--- src/rtl/mem_stage.sv ---
// -----------------------------------------------------------------------------
// mem_stage
//
// Memory-access stage of a five-stage MIPS pipeline. It sits between the
// EX/MEM and MEM/WB pipeline registers. Each accepted instruction produces
// exactly one write-back result:
//   - a pass-through ALU result,
//   - a word or byte load/store over a req/ack data-memory bus, or
//   - a multi-cycle multiply (low 32 bits of the product).
// While an instruction is in flight, or while MEM/WB refuses a finished
// result, the stage back-pressures EX/MEM by dropping allow_out.
//
// Ports
//   clk, rsta            clock, synchronous active-high reset
//   valid_in/allow_out   EX/MEM handshake (allow_out is combinational)
//   ALU_result_in        address, pass-through value or multiplicand
//   w_in, reg_wen_in     destination register and its write enable
//   data_mem_en_in       memory access; data_mem_wen_in selects store
//   MEM_wdat_in          store data or multiplier
//   mul_en_in            multiply instruction
//   byte_en_in           byte-sized access (lb/sb)
//   allow_in/valid_out   MEM/WB handshake
//   wb_dat_out, w_out,
//   reg_wen_out          result presented to MEM/WB
//   dm_req/dm_we/dm_addr/
//   dm_wdat/dm_be        data-memory request, held stable while waiting
//   dm_ack/dm_rdat       data-memory completion, read data in same cycle
//
// Parameter
//   MUL_CYCLES           cycles from multiply acceptance to result (1..15)
// -----------------------------------------------------------------------------
module mem_stage #(
  parameter int unsigned MUL_CYCLES = 2
) (
  input  logic        clk,
  input  logic        rsta,
  // EX/MEM side
  input  logic        valid_in,
  output logic        allow_out,
  input  logic [31:0] ALU_result_in,
  input  logic [4:0]  w_in,
  input  logic        data_mem_en_in,
  input  logic        data_mem_wen_in,
  input  logic        reg_wen_in,
  input  logic [31:0] MEM_wdat_in,
  input  logic        mul_en_in,
  input  logic        byte_en_in,
  // MEM/WB side
  input  logic        allow_in,
  output logic        valid_out,
  output logic [31:0] wb_dat_out,
  output logic [4:0]  w_out,
  output logic        reg_wen_out,
  // Data-memory bus
  output logic        dm_req,
  output logic        dm_we,
  output logic [31:0] dm_addr,
  output logic [31:0] dm_wdat,
  output logic [3:0]  dm_be,
  input  logic        dm_ack,
  input  logic [31:0] dm_rdat
);

  typedef enum logic [1:0] {
    S_IDLE = 2'd0,
    S_MEM  = 2'd1,
    S_MUL  = 2'd2,
    S_DONE = 2'd3
  } state_e;

  // ---------------------------------------------------------------------------
  // State and holding registers
  // ---------------------------------------------------------------------------
  state_e      state_q, state_d;
  logic [31:0] addr_q,  addr_d;     // ALU result of the in-flight instruction
  logic [31:0] data_q,  data_d;     // store data / multiplier
  logic [4:0]  w_q,     w_d;        // destination of the in-flight instruction
  logic        rwen_q,  rwen_d;
  logic        we_q,    we_d;
  logic        byte_q,  byte_d;
  logic [3:0]  cnt_q,   cnt_d;      // multiply cycles still to run
  // Presented result; only updated when a result is produced so that
  // wb_dat_out/w_out keep their last value while the next instruction runs.
  logic [31:0] res_q,   res_d;
  logic [4:0]  wout_q,  wout_d;
  logic        rwout_q, rwout_d;

  logic        accept;
  logic [31:0] mul_a, mul_b, mul_prod;
  logic [7:0]  load_byte;
  logic [31:0] load_val;

  // ---------------------------------------------------------------------------
  // Multiplier: with a single-cycle multiply the product is taken straight from
  // the EX/MEM fields at acceptance, otherwise from the held operands.
  // ---------------------------------------------------------------------------
  assign mul_a    = (MUL_CYCLES == 1) ? ALU_result_in : addr_q;
  assign mul_b    = (MUL_CYCLES == 1) ? MEM_wdat_in   : data_q;
  assign mul_prod = mul_a * mul_b;

  // Load data: byte lane addr[1:0], little-endian, sign-extended.
  always_comb begin
    // NOTE: every signal assigned in an always_comb gets a value on all paths
    // (here via the default arm) so no latch is inferred.
    unique case (addr_q[1:0])
      2'd0:    load_byte = dm_rdat[7:0];
      2'd1:    load_byte = dm_rdat[15:8];
      2'd2:    load_byte = dm_rdat[23:16];
      default: load_byte = dm_rdat[31:24];
    endcase
  end

  assign load_val = byte_q ? {{24{load_byte[7]}}, load_byte} : dm_rdat;

  // ---------------------------------------------------------------------------
  // Process 1: state register
  // ---------------------------------------------------------------------------
  always_ff @(posedge clk) begin
    // NOTE: sequential state uses non-blocking assignments so every register
    // samples the pre-edge value of every other register.
    if (rsta) begin
      state_q <= S_IDLE;
      addr_q  <= '0;
      data_q  <= '0;
      w_q     <= '0;
      rwen_q  <= 1'b0;
      we_q    <= 1'b0;
      byte_q  <= 1'b0;
      cnt_q   <= '0;
      res_q   <= '0;
      wout_q  <= '0;
      rwout_q <= 1'b0;
    end else begin
      state_q <= state_d;
      addr_q  <= addr_d;
      data_q  <= data_d;
      w_q     <= w_d;
      rwen_q  <= rwen_d;
      we_q    <= we_d;
      byte_q  <= byte_d;
      cnt_q   <= cnt_d;
      res_q   <= res_d;
      wout_q  <= wout_d;
      rwout_q <= rwout_d;
    end
  end

  // ---------------------------------------------------------------------------
  // Process 2: next state and holding-register updates
  // ---------------------------------------------------------------------------
  assign accept = valid_in & allow_out;

  always_comb begin
    state_d = state_q;
    addr_d  = addr_q;
    data_d  = data_q;
    w_d     = w_q;
    rwen_d  = rwen_q;
    we_d    = we_q;
    byte_d  = byte_q;
    cnt_d   = cnt_q;
    res_d   = res_q;
    wout_d  = wout_q;
    rwout_d = rwout_q;

    unique case (state_q)
      S_IDLE, S_DONE: begin
        if (accept) begin
          addr_d = ALU_result_in;
          data_d = MEM_wdat_in;
          w_d    = w_in;
          rwen_d = reg_wen_in;
          we_d   = data_mem_wen_in;
          byte_d = byte_en_in;
          // Memory access takes priority over multiply.
          if (data_mem_en_in) begin
            state_d = S_MEM;
          end else if (mul_en_in) begin
            if (MUL_CYCLES == 1) begin
              state_d = S_DONE;
              res_d   = mul_prod;
              wout_d  = w_in;
              rwout_d = reg_wen_in;
            end else begin
              state_d = S_MUL;
              cnt_d   = 4'(MUL_CYCLES - 1);
            end
          end else begin
            state_d = S_DONE;
            res_d   = ALU_result_in;
            wout_d  = w_in;
            rwout_d = reg_wen_in;
          end
        end else if (state_q == S_DONE && allow_in) begin
          state_d = S_IDLE;
        end
      end

      S_MEM: begin
        if (dm_ack) begin
          state_d = S_DONE;
          res_d   = we_q ? addr_q : load_val;
          wout_d  = w_q;
          rwout_d = rwen_q;
        end
      end

      S_MUL: begin
        cnt_d = cnt_q - 4'd1;
        if (cnt_d == 4'd0) begin
          state_d = S_DONE;
          res_d   = mul_prod;
          wout_d  = w_q;
          rwout_d = rwen_q;
        end
      end

      default: state_d = S_IDLE;
    endcase
  end

  // ---------------------------------------------------------------------------
  // Process 3: outputs. Everything except allow_out is a function of
  // registers only; dm_ack/dm_rdat never reach an output combinationally.
  // ---------------------------------------------------------------------------
  always_comb begin
    allow_out   = (state_q == S_IDLE) || ((state_q == S_DONE) && allow_in);
    valid_out   = (state_q == S_DONE);
    reg_wen_out = (state_q == S_DONE) && rwout_q;
    wb_dat_out  = res_q;
    w_out       = wout_q;

    dm_req  = 1'b0;
    dm_we   = 1'b0;
    dm_addr = '0;
    dm_wdat = '0;
    dm_be   = '0;
    if (state_q == S_MEM) begin
      dm_req  = 1'b1;
      dm_we   = we_q;
      dm_addr = {addr_q[31:2], 2'b00};
      if (byte_q) begin
        dm_be   = 4'b0001 << addr_q[1:0];
        dm_wdat = {4{data_q[7:0]}};
      end else begin
        dm_be   = 4'b1111;
        dm_wdat = data_q;
      end
    end
  end

endmodule

--- config.mk ---
export PLATFORM = asap7
export DESIGN_NAME = mem_stage
export DESIGN_NICKNAME = d
export VERILOG_FILES = /design/src/rtl/mem_stage.sv
export SDC_FILE = /design/constraint.sdc
export NUM_CORES = 2
export LEC_CHECK = 0
export BUFFER_PORTS_ARGS = -buffer_cell BUFx2_ASAP7_75t_R
export CORE_MARGIN = 3
export CORE_UTILIZATION = 55
export CORNER = TC
export CTS_BUF_LIST = BUFx8_ASAP7_75t_R
export DETAILED_ROUTE_END_ITERATION = 8
export PLACE_DENSITY = 0.76
export SYNTH_ARGS = -nofsm -noshare
export SYNTH_HDL_FRONTEND = slang
export SYNTH_SLANG_ARGS = --single-unit
--- constraint.sdc ---
# times in ps, capacitances in fF
create_clock -name clk -period 2490 [get_ports clk]
set_clock_uncertainty 5 [all_clocks]
set_input_delay 747 -clock clk [delete_from_list [all_inputs] [get_ports clk]]
set_output_delay 747 -clock clk [all_outputs]
set_load 2 [all_outputs]
--- asap7_excerpts/config.mk ---
# Excerpt of asap7/config.mk
# The design's config.mk overrides what is set with ?=.
export DONT_USE_CELLS          = *x1p*_ASAP7* *xp*_ASAP7*
export DONT_USE_CELLS          += SDF* ICG*
export IO_PLACER_H             ?= M4
export IO_PLACER_V             ?= M5
export PLACE_DENSITY ?= 0.60
export MIN_ROUTING_LAYER       ?= M2
export MIN_CLK_ROUTING_LAYER   ?= M4
export MAX_ROUTING_LAYER       ?= M7
--- asap7_excerpts/tech.lef ---
# Excerpt of asap7/lef/asap7_tech_1x_201209.lef
LAYER M2
  TYPE ROUTING ;
  DIRECTION HORIZONTAL ;
  WIDTH 0.018 ;
  PITCH 0.045 0.036 ;
END M2
LAYER M3
  TYPE ROUTING ;
  DIRECTION VERTICAL ;
  PITCH 0.036 ;
  WIDTH 0.018 ;
END M3
LAYER M4
  TYPE ROUTING ;
  DIRECTION HORIZONTAL ;
  PITCH 0.048 ;
  WIDTH 0.024 ;
END M4
LAYER M5
  TYPE ROUTING ;
  DIRECTION VERTICAL ;
  PITCH 0.048 ;
  WIDTH 0.024 ;
END M5
LAYER M6
  TYPE ROUTING ;
  DIRECTION HORIZONTAL ;
  PITCH 0.064 ;
  WIDTH 0.032 ;
END M6
LAYER M7
  TYPE ROUTING ;
  DIRECTION VERTICAL ;
  PITCH 0.064 ;
  WIDTH 0.032 ;
  TYPE ROUTING ;
  DIRECTION VERTICAL ;
END M7
# Excerpt of asap7/lef/asap7sc7p5t_28_R_1x_220121a.lef
SITE asap7sc7p5t
  CLASS CORE ;
  SIZE 0.054 BY 0.270 ;
END asap7sc7p5t
--- asap7_excerpts/setRC.tcl ---
# Excerpt of asap7/setRC.tcl
# kohm/um and fF/um, for estimates until the routed wires are extracted.
set_layer_rc -layer M2 -resistance 4.62311E-02 -capacitance 1.84542E-01
set_layer_rc -layer M3 -resistance 3.63251E-02 -capacitance 1.53955E-01
set_layer_rc -layer M4 -resistance 2.03083E-02 -capacitance 1.89434E-01
set_layer_rc -layer M5 -resistance 1.93005E-02 -capacitance 1.71593E-01
set_layer_rc -layer M6 -resistance 1.18619E-02 -capacitance 1.76146E-01
set_layer_rc -layer M7 -resistance 1.25311E-02 -capacitance 1.47030E-01
set_wire_rc -signal -resistance 3.23151E-02 -capacitance 1.73323E-01
set_wire_rc -clock -resistance 5.13971E-02 -capacitance 1.44549E-01
--- asap7_excerpts/cells.lib ---
/* Parts of the Liberty data used for synthesis and timing (excerpt, values as in the source). It
   holds, for a selection of cell families, the type with the most instances after synthesis. Some
   cells of the worst setup path after layout are included. Delay tables are given for some arcs of
   that path, cut to the rows and columns near its slews and loads. The other tables are samples,
   cut to their first index points. All files have the units and conditions of the first. Other
   cells, attributes and tables are omitted. */
/* asap7/lib/NLDM/asap7sc7p5t_AO_RVT_TT_nldm_211120.lib.gz */
library (asap7sc7p5t_AO_RVT_TT_nldm_211120) {
  delay_model : table_lookup;
  capacitive_load_unit (1,ff);
  leakage_power_unit : "1pW";
  time_unit : "1ps";
  voltage_unit : "1V";
  nom_temperature : 25;
  nom_voltage : 0.7;
  operating_conditions (PVT_0P7V_25C) {
    process : 1;
    temperature : 25;
    voltage : 0.7;
  }
  lu_table_template (delay_template_7x7_x1) {
    variable_1 : input_net_transition;
    variable_2 : total_output_net_capacitance;
  }
  cell (AO21x1_ASAP7_75t_R) {
    area : 0.08748;
    pin (Y) {
      direction : output;
      function : "(A1 * A2) + (B)";
      max_capacitance : 46.08;
      timing () {
        related_pin : "A1";
        timing_sense : positive_unate;
        timing_type : combinational;
        cell_rise (delay_template_7x7_x1) {
          index_1 ("5, 10, 20");
          index_2 ("5.76, 11.52, 23.04");
          values ( \
            "37.6339, 60.389, 105.778", \
            "38.7606, 61.5235, 106.916", \
            "40.8346, 63.5969, 109.003" \
          );
        }
      }
    }
    pin (A1) {
      direction : input;
      capacitance : 0.556025;
    }
    pin (A2) {
      direction : input;
      capacitance : 0.57002;
    }
    pin (B) {
      direction : input;
      capacitance : 0.570737;
    }
  }
}
/* asap7/lib/NLDM/asap7sc7p5t_INVBUF_RVT_TT_nldm_220122.lib.gz */
library (asap7sc7p5t_INVBUF_RVT_TT_nldm_211120) {
  lu_table_template (delay_template_7x7_x1) {
    variable_1 : input_net_transition;
    variable_2 : total_output_net_capacitance;
  }
  cell (BUFx2_ASAP7_75t_R) {
    area : 0.0729;
    pin (Y) {
      direction : output;
      function : "A";
      max_capacitance : 92.16;
      timing () {
        related_pin : "A";
        timing_sense : positive_unate;
        timing_type : combinational;
        cell_rise (delay_template_7x7_x1) {
          index_1 ("5, 10, 20, 40, 80, 160");
          index_2 ("1.44, 2.88, 5.76");
          values ( \
            "17.1391, 20.4947, 26.5415", \
            "18.9382, 22.2233, 28.3809", \
            "22.2077, 25.515, 31.5351", \
            "27.6291, 31.04, 37.1229", \
            "34.9755, 38.488, 44.615", \
            "44.65, 48.4698, 54.6971" \
          );
        }
      }
    }
    pin (A) {
      direction : input;
      capacitance : 0.534279;
    }
  }
  cell (INVx1_ASAP7_75t_R) {
    area : 0.04374;
    leakage_power () {
      value : 51.1588;
    }
    pin (Y) {
      direction : output;
      function : "!A";
      max_capacitance : 46.08;
    }
    pin (A) {
      direction : input;
      capacitance : 0.619928;
    }
  }
}
/* asap7/lib/NLDM/asap7sc7p5t_SIMPLE_RVT_TT_nldm_211120.lib.gz */
library (asap7sc7p5t_SIMPLE_RVT_TT_nldm_211120) {
  power_lut_template (power_template_7x7_x1) {
    variable_1 : input_transition_time;
    variable_2 : total_output_net_capacitance;
  }
  cell (FAx1_ASAP7_75t_R) {
    area : 0.20412;
    leakage_power () {
      value : 212.189;
    }
    pin (CON) {
      direction : output;
      function : "(!A * !B) + (!A * !CI) + (!B * !CI)";
      max_capacitance : 46.08;
      internal_power () {
        related_pin : "CI";
        when : "(!A * B)";
        rise_power (power_template_7x7_x1) {
          index_1 ("5, 10, 20");
          index_2 ("0.72, 1.44, 2.88");
          values ( \
            "0.210659, 0.211477, 0.212252", \
            "0.209169, 0.209889, 0.210842", \
            "0.204622, 0.206806, 0.208157" \
          );
        }
      }
    }
    pin (SN) {
      direction : output;
      function : "(A * B * !CI) + (A * !B * CI) + (!A * B * CI) + (!A * !B * !CI)";
      max_capacitance : 46.08;
    }
    pin (A) {
      direction : input;
      capacitance : 1.82696;
    }
    pin (B) {
      direction : input;
      capacitance : 1.99671;
    }
    pin (CI) {
      direction : input;
      capacitance : 1.49446;
    }
  }
  cell (NOR2x1_ASAP7_75t_R) {
    area : 0.08748;
    leakage_power () {
      value : 82.0628;
    }
    pin (Y) {
      direction : output;
      function : "(!A * !B)";
      max_capacitance : 46.08;
      internal_power () {
        related_pin : "B";
        rise_power (power_template_7x7_x1) {
          index_1 ("5, 10, 20");
          index_2 ("0.72, 1.44, 2.88");
          values ( \
            "0.228081, 0.232551, 0.235763", \
            "0.22085, 0.227728, 0.229636", \
            "0.215885, 0.21955, 0.223622" \
          );
        }
      }
    }
    pin (A) {
      direction : input;
      capacitance : 1.00136;
    }
    pin (B) {
      direction : input;
      capacitance : 1.01718;
    }
  }
}
# --- Word level (Yosys, flattened, before mapping) ---
# Index checks and enable logic that the tools add are counted.
op_classes:
  n_addsub: 1
  n_mul: 1
  n_eq_ne: 12
  shift: 1
  n_mux: 39
  n_bitwise: 1
  n_reduce_logical: 12
ops:
  columns: ["operator", "count"]
  rows:
  - ["two-way mux 32 bit", 10]
  - ["case mux 32 bit (3 select lines)", 1]
  - ["multiplier 32 x 32 -> 32 bit", 1]
  - ["two-way mux 5 bit", 5]
  - ["case mux 8 bit (3 select lines)", 1]
  - ["two-way mux 4 bit", 5]
  - ["case mux 5 bit (3 select lines)", 1]
  - ["!= test 2 bit, second input constant", 6]
  - ["two-way mux 2 bit", 5]
  - ["two-way mux 1 bit", 8]
  - ["case mux 4 bit (2 select lines)", 1]
  - ["== test 2 bit, second input constant", 3]
  - ["case mux 2 bit (3 select lines)", 1]
  - ["AND reduction 5 bit", 1]
  - ["== test 2 x 1 -> 1 bit, second input constant", 2]
  - ["logical NOT 2 bit", 2]
  - ["logical NOT 4 bit", 1]
  - ["AND reduction 4 bit", 1]
  - ["left shift 1 x 2 -> 4 bit, first input constant", 1]
  - ["subtractor 4 x 1 -> 4 bit, second input constant", 1]
  - ["!= test 3 bit, second input constant", 1]
  - ["case mux 1 bit (3 select lines)", 1]
  - ["AND reduction 3 bit", 1]
  - ["logical AND 1 bit", 2]
  - ["other kinds (5)", 5]
word_totals:
  reg_bits: 116
  inputBits: 111
  out_inout_bits: 110
  elab_cells: 78

# --- Logic depth before layout (Yosys ltp) ---
logic_depth:
  word_depth: 6
  ltp_mapped: 30
  ltp_nobuf: 26

# --- Least setup slack after synthesis ---
# Ideal clock, no wire load.
synth_path:
  path_kind: "input port to output port"
  start: "in allow_in"
  end: "out allow_out"
  arrival_ps: 811.2
  required_time_ps: 1738.0
  setup_slack_ps: 926.8
  cell_stages: 2
  path_buffers: 1
  path_cell_list: "AO21x1 > BUFx2"
synth_via:
  elab_chain_cells: 2
synth_rtl:
  columns: ["item", "line", "text"]
  rows:
  - ["start, declared", "49", "input logic allow_in,"]
  - ["logical AND 1 bit", "227", "allow_out = (state_q == S_IDLE) || ((state_q == S_DONE) && allow_in);"]
  - ["logical OR 1 bit", "227", null]
  - ["end, declared", "39", "output logic allow_out,"]
# Every way passes these cells.

# --- Worst setup path in the final report ---
# Same ends and word-level chain as after synthesis.

# --- Use of the excerpt's cells after synthesis ---
synth_cell_usage:
  columns: ["cell", "count", "total_area_um2"]
  rows:
  - ["INVx1", 711, 31.099]
  - ["NOR2x1", 572, 50.039]
  - ["FAx1", 399, 81.444]
  - ["BUFx2", 204, 14.872]
  - ["AO21x1", 107, 9.360]
  - ["types not in the excerpt (36)", 976, 136.513]
  - ["total", 2969, 323.326]

# --- Worst setup path after layout, arc by arc ---
# Loads are pin plus wire capacitance. Wire resistance can move a delay away from a plain table lookup.
layout_launch:
  path_kind: "input port to output port"
  port_arrival_ps: 747.0
layout_path_arcs:
  columns: ["cell", "pins", "edges", "wire_delay_in_ps", "input_slew_ps", "load_fF", "arc_delay_ps", "t_out_ps"]
  rows:
  - ["BUFx2", "A to Y", "rise to rise", 0.1, 0.3, 2.84, 18.7, 765.8]
  - ["AO21x1", "A1 to Y", "rise to rise", 0.3, 16.7, 10.95, 59.5, 825.5]
  - ["BUFx2", "A to Y", "rise to rise", 2.7, 105.0, 2.55, 40.7, 868.9]
layout_capture:
  arrival_ps: 869.2
  required_time_ps: 1738.0
  setup_slack_ps: 868.8

==> out/metrics.cfg <==
[outcome]
status=finished clean

[sta]
fin_crit_sh_pct=65.11
slew_violations=0
worst_slew_pin_slew_ps=299.2
fin_setup_tns_ps=0
setup_viol=0
slew_headroom_pct=6.492
grt_setup_unrepaired=false
finalCriticalPeriod_ps=1621
max_freq_ghz=0.6168
hold_viol=0

[synth]
synth_cell_types=41
synth_top_cell_area_share_pct=25.19
syn_area_um2=323.3
synth_area_per_cell_um2=0.1089
yosysWarnings=1
synth-seq-cells=116
ys_top_cells_by_area=FAx1 25%, NOR2x1 15%, DFFHQNx1 10%
async_reset_ff_share_pct=0
syn_inst=2969
synth_ff_type=DFFHQNx1
synth_largest_area_cell=FAx1
seq_area_frac_synth_pct=10.46

[worst_setup_path]
end_kind=output pin
cp_data_required_time_ps=1738
reg2reg_slack_ps=1340
crit_arrival_ps=869
cp-start-kind=input pin
path_max_fanout=14
worst-setup-path-type=input pin to output pin

[placed_design]
dp_hpwl_um=6848
placed_cells=3198
io_buffers=218
place_congestion=0.6323

[routing]
wl_m3_um=4285
drt_iter0_drc=562
antenna_left=0
wl_per_cell_um=2.721
drc_errors=0
wl_m2_um=2488
num_vias=24320
via_per_inst=7.529
m4_wirelength_um=1637
drt_wl_total_um=8789
dr.pass1.iters=4

[clocking]
ctsResizeCount=0
cts.path.max_buffers=2
post-cts-setup-buffers=0
cts_hold_buf=0
ctsHtreeMaxLevel=4
insertion_delay_ps=70
cts_buffers=17
clkTransAtPathRegs_ps=21
clock-sinks=116
clockRootBuffer=BUFx8
cts_tree=built

[cells_and_area]
fillers=2965
layout.nets=3551
layout_commonest_cell=INVx1
stdcell_count=3230
layout.cells.most_common_list=710 x INVx1, 572 x NOR2x1, 399 x FAx1
diodes=0
drive_gt1_share_pct=28.39
syn2layout_area_growth_pct=5.010

[grt]
gr-usage-all-layers_pct=11.39
overflow=0
grt_pass1_vias=23700
grt_max_degree=134
grt_pass1_wl_um=13270

[die]
rows=88
die_area_um2=914.8
die_w_um=30.25
fp.coreArea_um2=574.8
start_util_pct=56.25
ios=221
die_h_um=30.25

[flow_run]
maxCapViolCount=0

[power]
vdd_drop_max_uv=1100
cellLeakagePower_uw=0.2910
power.density_mw_per_mm2=2406

[hold_path]
hold_path_class=flop to flop

[per-stage QoR]
| stage | setup WS (ps) | cell area [µm²] | power, µW | hold slack (ps) | utilization [%] |
|---|---|---|---|---|---|
| after floorplan | 926.8 | 323.4 | 664.4 | 50.47 | - |
| after global placement | 874.5 | 332.9 | 746.8 | 53.06 | 57.91 |
| after detailed placement | 873.5 | 332.9 | 751.9 | 53.15 | 57.91 |
| after CTS | 873.2 | 339.5 | 813.9 | 53.28 | 59.07 |
| after global routing | 865.0 | 339.5 | 844.8 | 55.12 | 59.07 |
| final | 868.8 | 339.5 | 817.0 | 53.58 | 59.07 |
[final cells by class]
| type | instances | area, µm² | share of cell area [%] |
|---|---|---|---|
| multi-input cells | 1929 | 242.7 | 71.47 |
| flip-flops and latches | 116 | 33.94 | 9.997 |
| tie cells | 2 | 0.08748 | 0.02577 |
| well taps | 176 | 5.132 | 1.512 |
| inverters | 713 | 31.23 | 9.198 |
| clock buffers | 17 | 2.974 | 0.8760 |
| clock inverters | 15 | 3.689 | 1.086 |
| repair buffers | 262 | 19.80 | 5.832 |
[synth_stat cells, types with 8 or more instances]
| library cell | n |
|---|---|
| OR3x1 | 51 |
| OA211x2 | 109 |
| MAJx2 | 35 |
| AO21x1 | 107 |
| OA21x2 | 66 |
| DFFHQNx1 | 116 |
| FAx1 | 399 |
| NOR2x1 | 572 |
| AO221x1 | 28 |
| XOR2x2 | 70 |
| NAND2x1 | 99 |
| AND3x1 | 28 |
| OR2x2 | 87 |
| XNOR2x1 | 12 |
| AOI211x1 | 8 |
| INVx1 | 711 |
| BUFx2 | 204 |
| AND2x2 | 46 |
| AOI21x1 | 33 |
| XNOR2x2 | 134 |
[registers in the layout, summed over array words and instances, names as in the netlist]
name / count
wb_dat_out: 32
cnt_q: 4
data_q: 32
rwout_q: 1
rwen_q: 1
w_q: 5
state_q: 2
w_out: 5
we_q: 1
addr_q: 32
byte_q: 1
[worst paths after layout]
kind,cells after the start,startpoint,to
worst min register to register,1,wb_dat_out[0]$_SDFFE_PP0P_,wb_dat_out[0]$_SDFFE_PP0P_
worst max-delay path,3,allow_in,allow_out
worst max register to register,23,addr_q[3]$_SDFFE_PP0P_,wb_dat_out[28]$_SDFFE_PP0P_
worst min-delay path,1,wb_dat_out[0]$_SDFFE_PP0P_,wb_dat_out[0]$_SDFFE_PP0P_
[report_power, final]
group	switching, µW	internal [µW]	total, µW
Combinational	386	272	659
Clock	32.3	27.9	60.2
Sequential	21.3	77.0	98.3
[worst max-delay path: stages]
cell and delay, ps:
BUFx2 19, AO21x1 60, BUFx2 41
[layer usage]
| metal | up-vias | part of all wire [%] | track usage (%) |
|---|---|---|---|
| M4 | 256 | 19 | 5.351 |
| M7 | - | 0 | 0 |
| M2 | 13630 | 28 | 23.80 |
| M3 | 2379 | 49 | 23.33 |
| M6 | 0 | 0.023 | 0 |
| M1 | 8055 | - | - |
| M5 | 4 | 4.3 | 2.926 |
[cells by family after synthesis]
logic type	Yosys count	synth area share (%)
and+or+nand+nor	895	24.36
buffers and inverters	923	14.47
AOI/OAI and AO/OA	384	13.32
other	1	0.01353
xor gates and xnor gates	216	10.77
DFF	116	10.46
adders and majority gates	434	26.61
(Power assumes the default switching activity.)
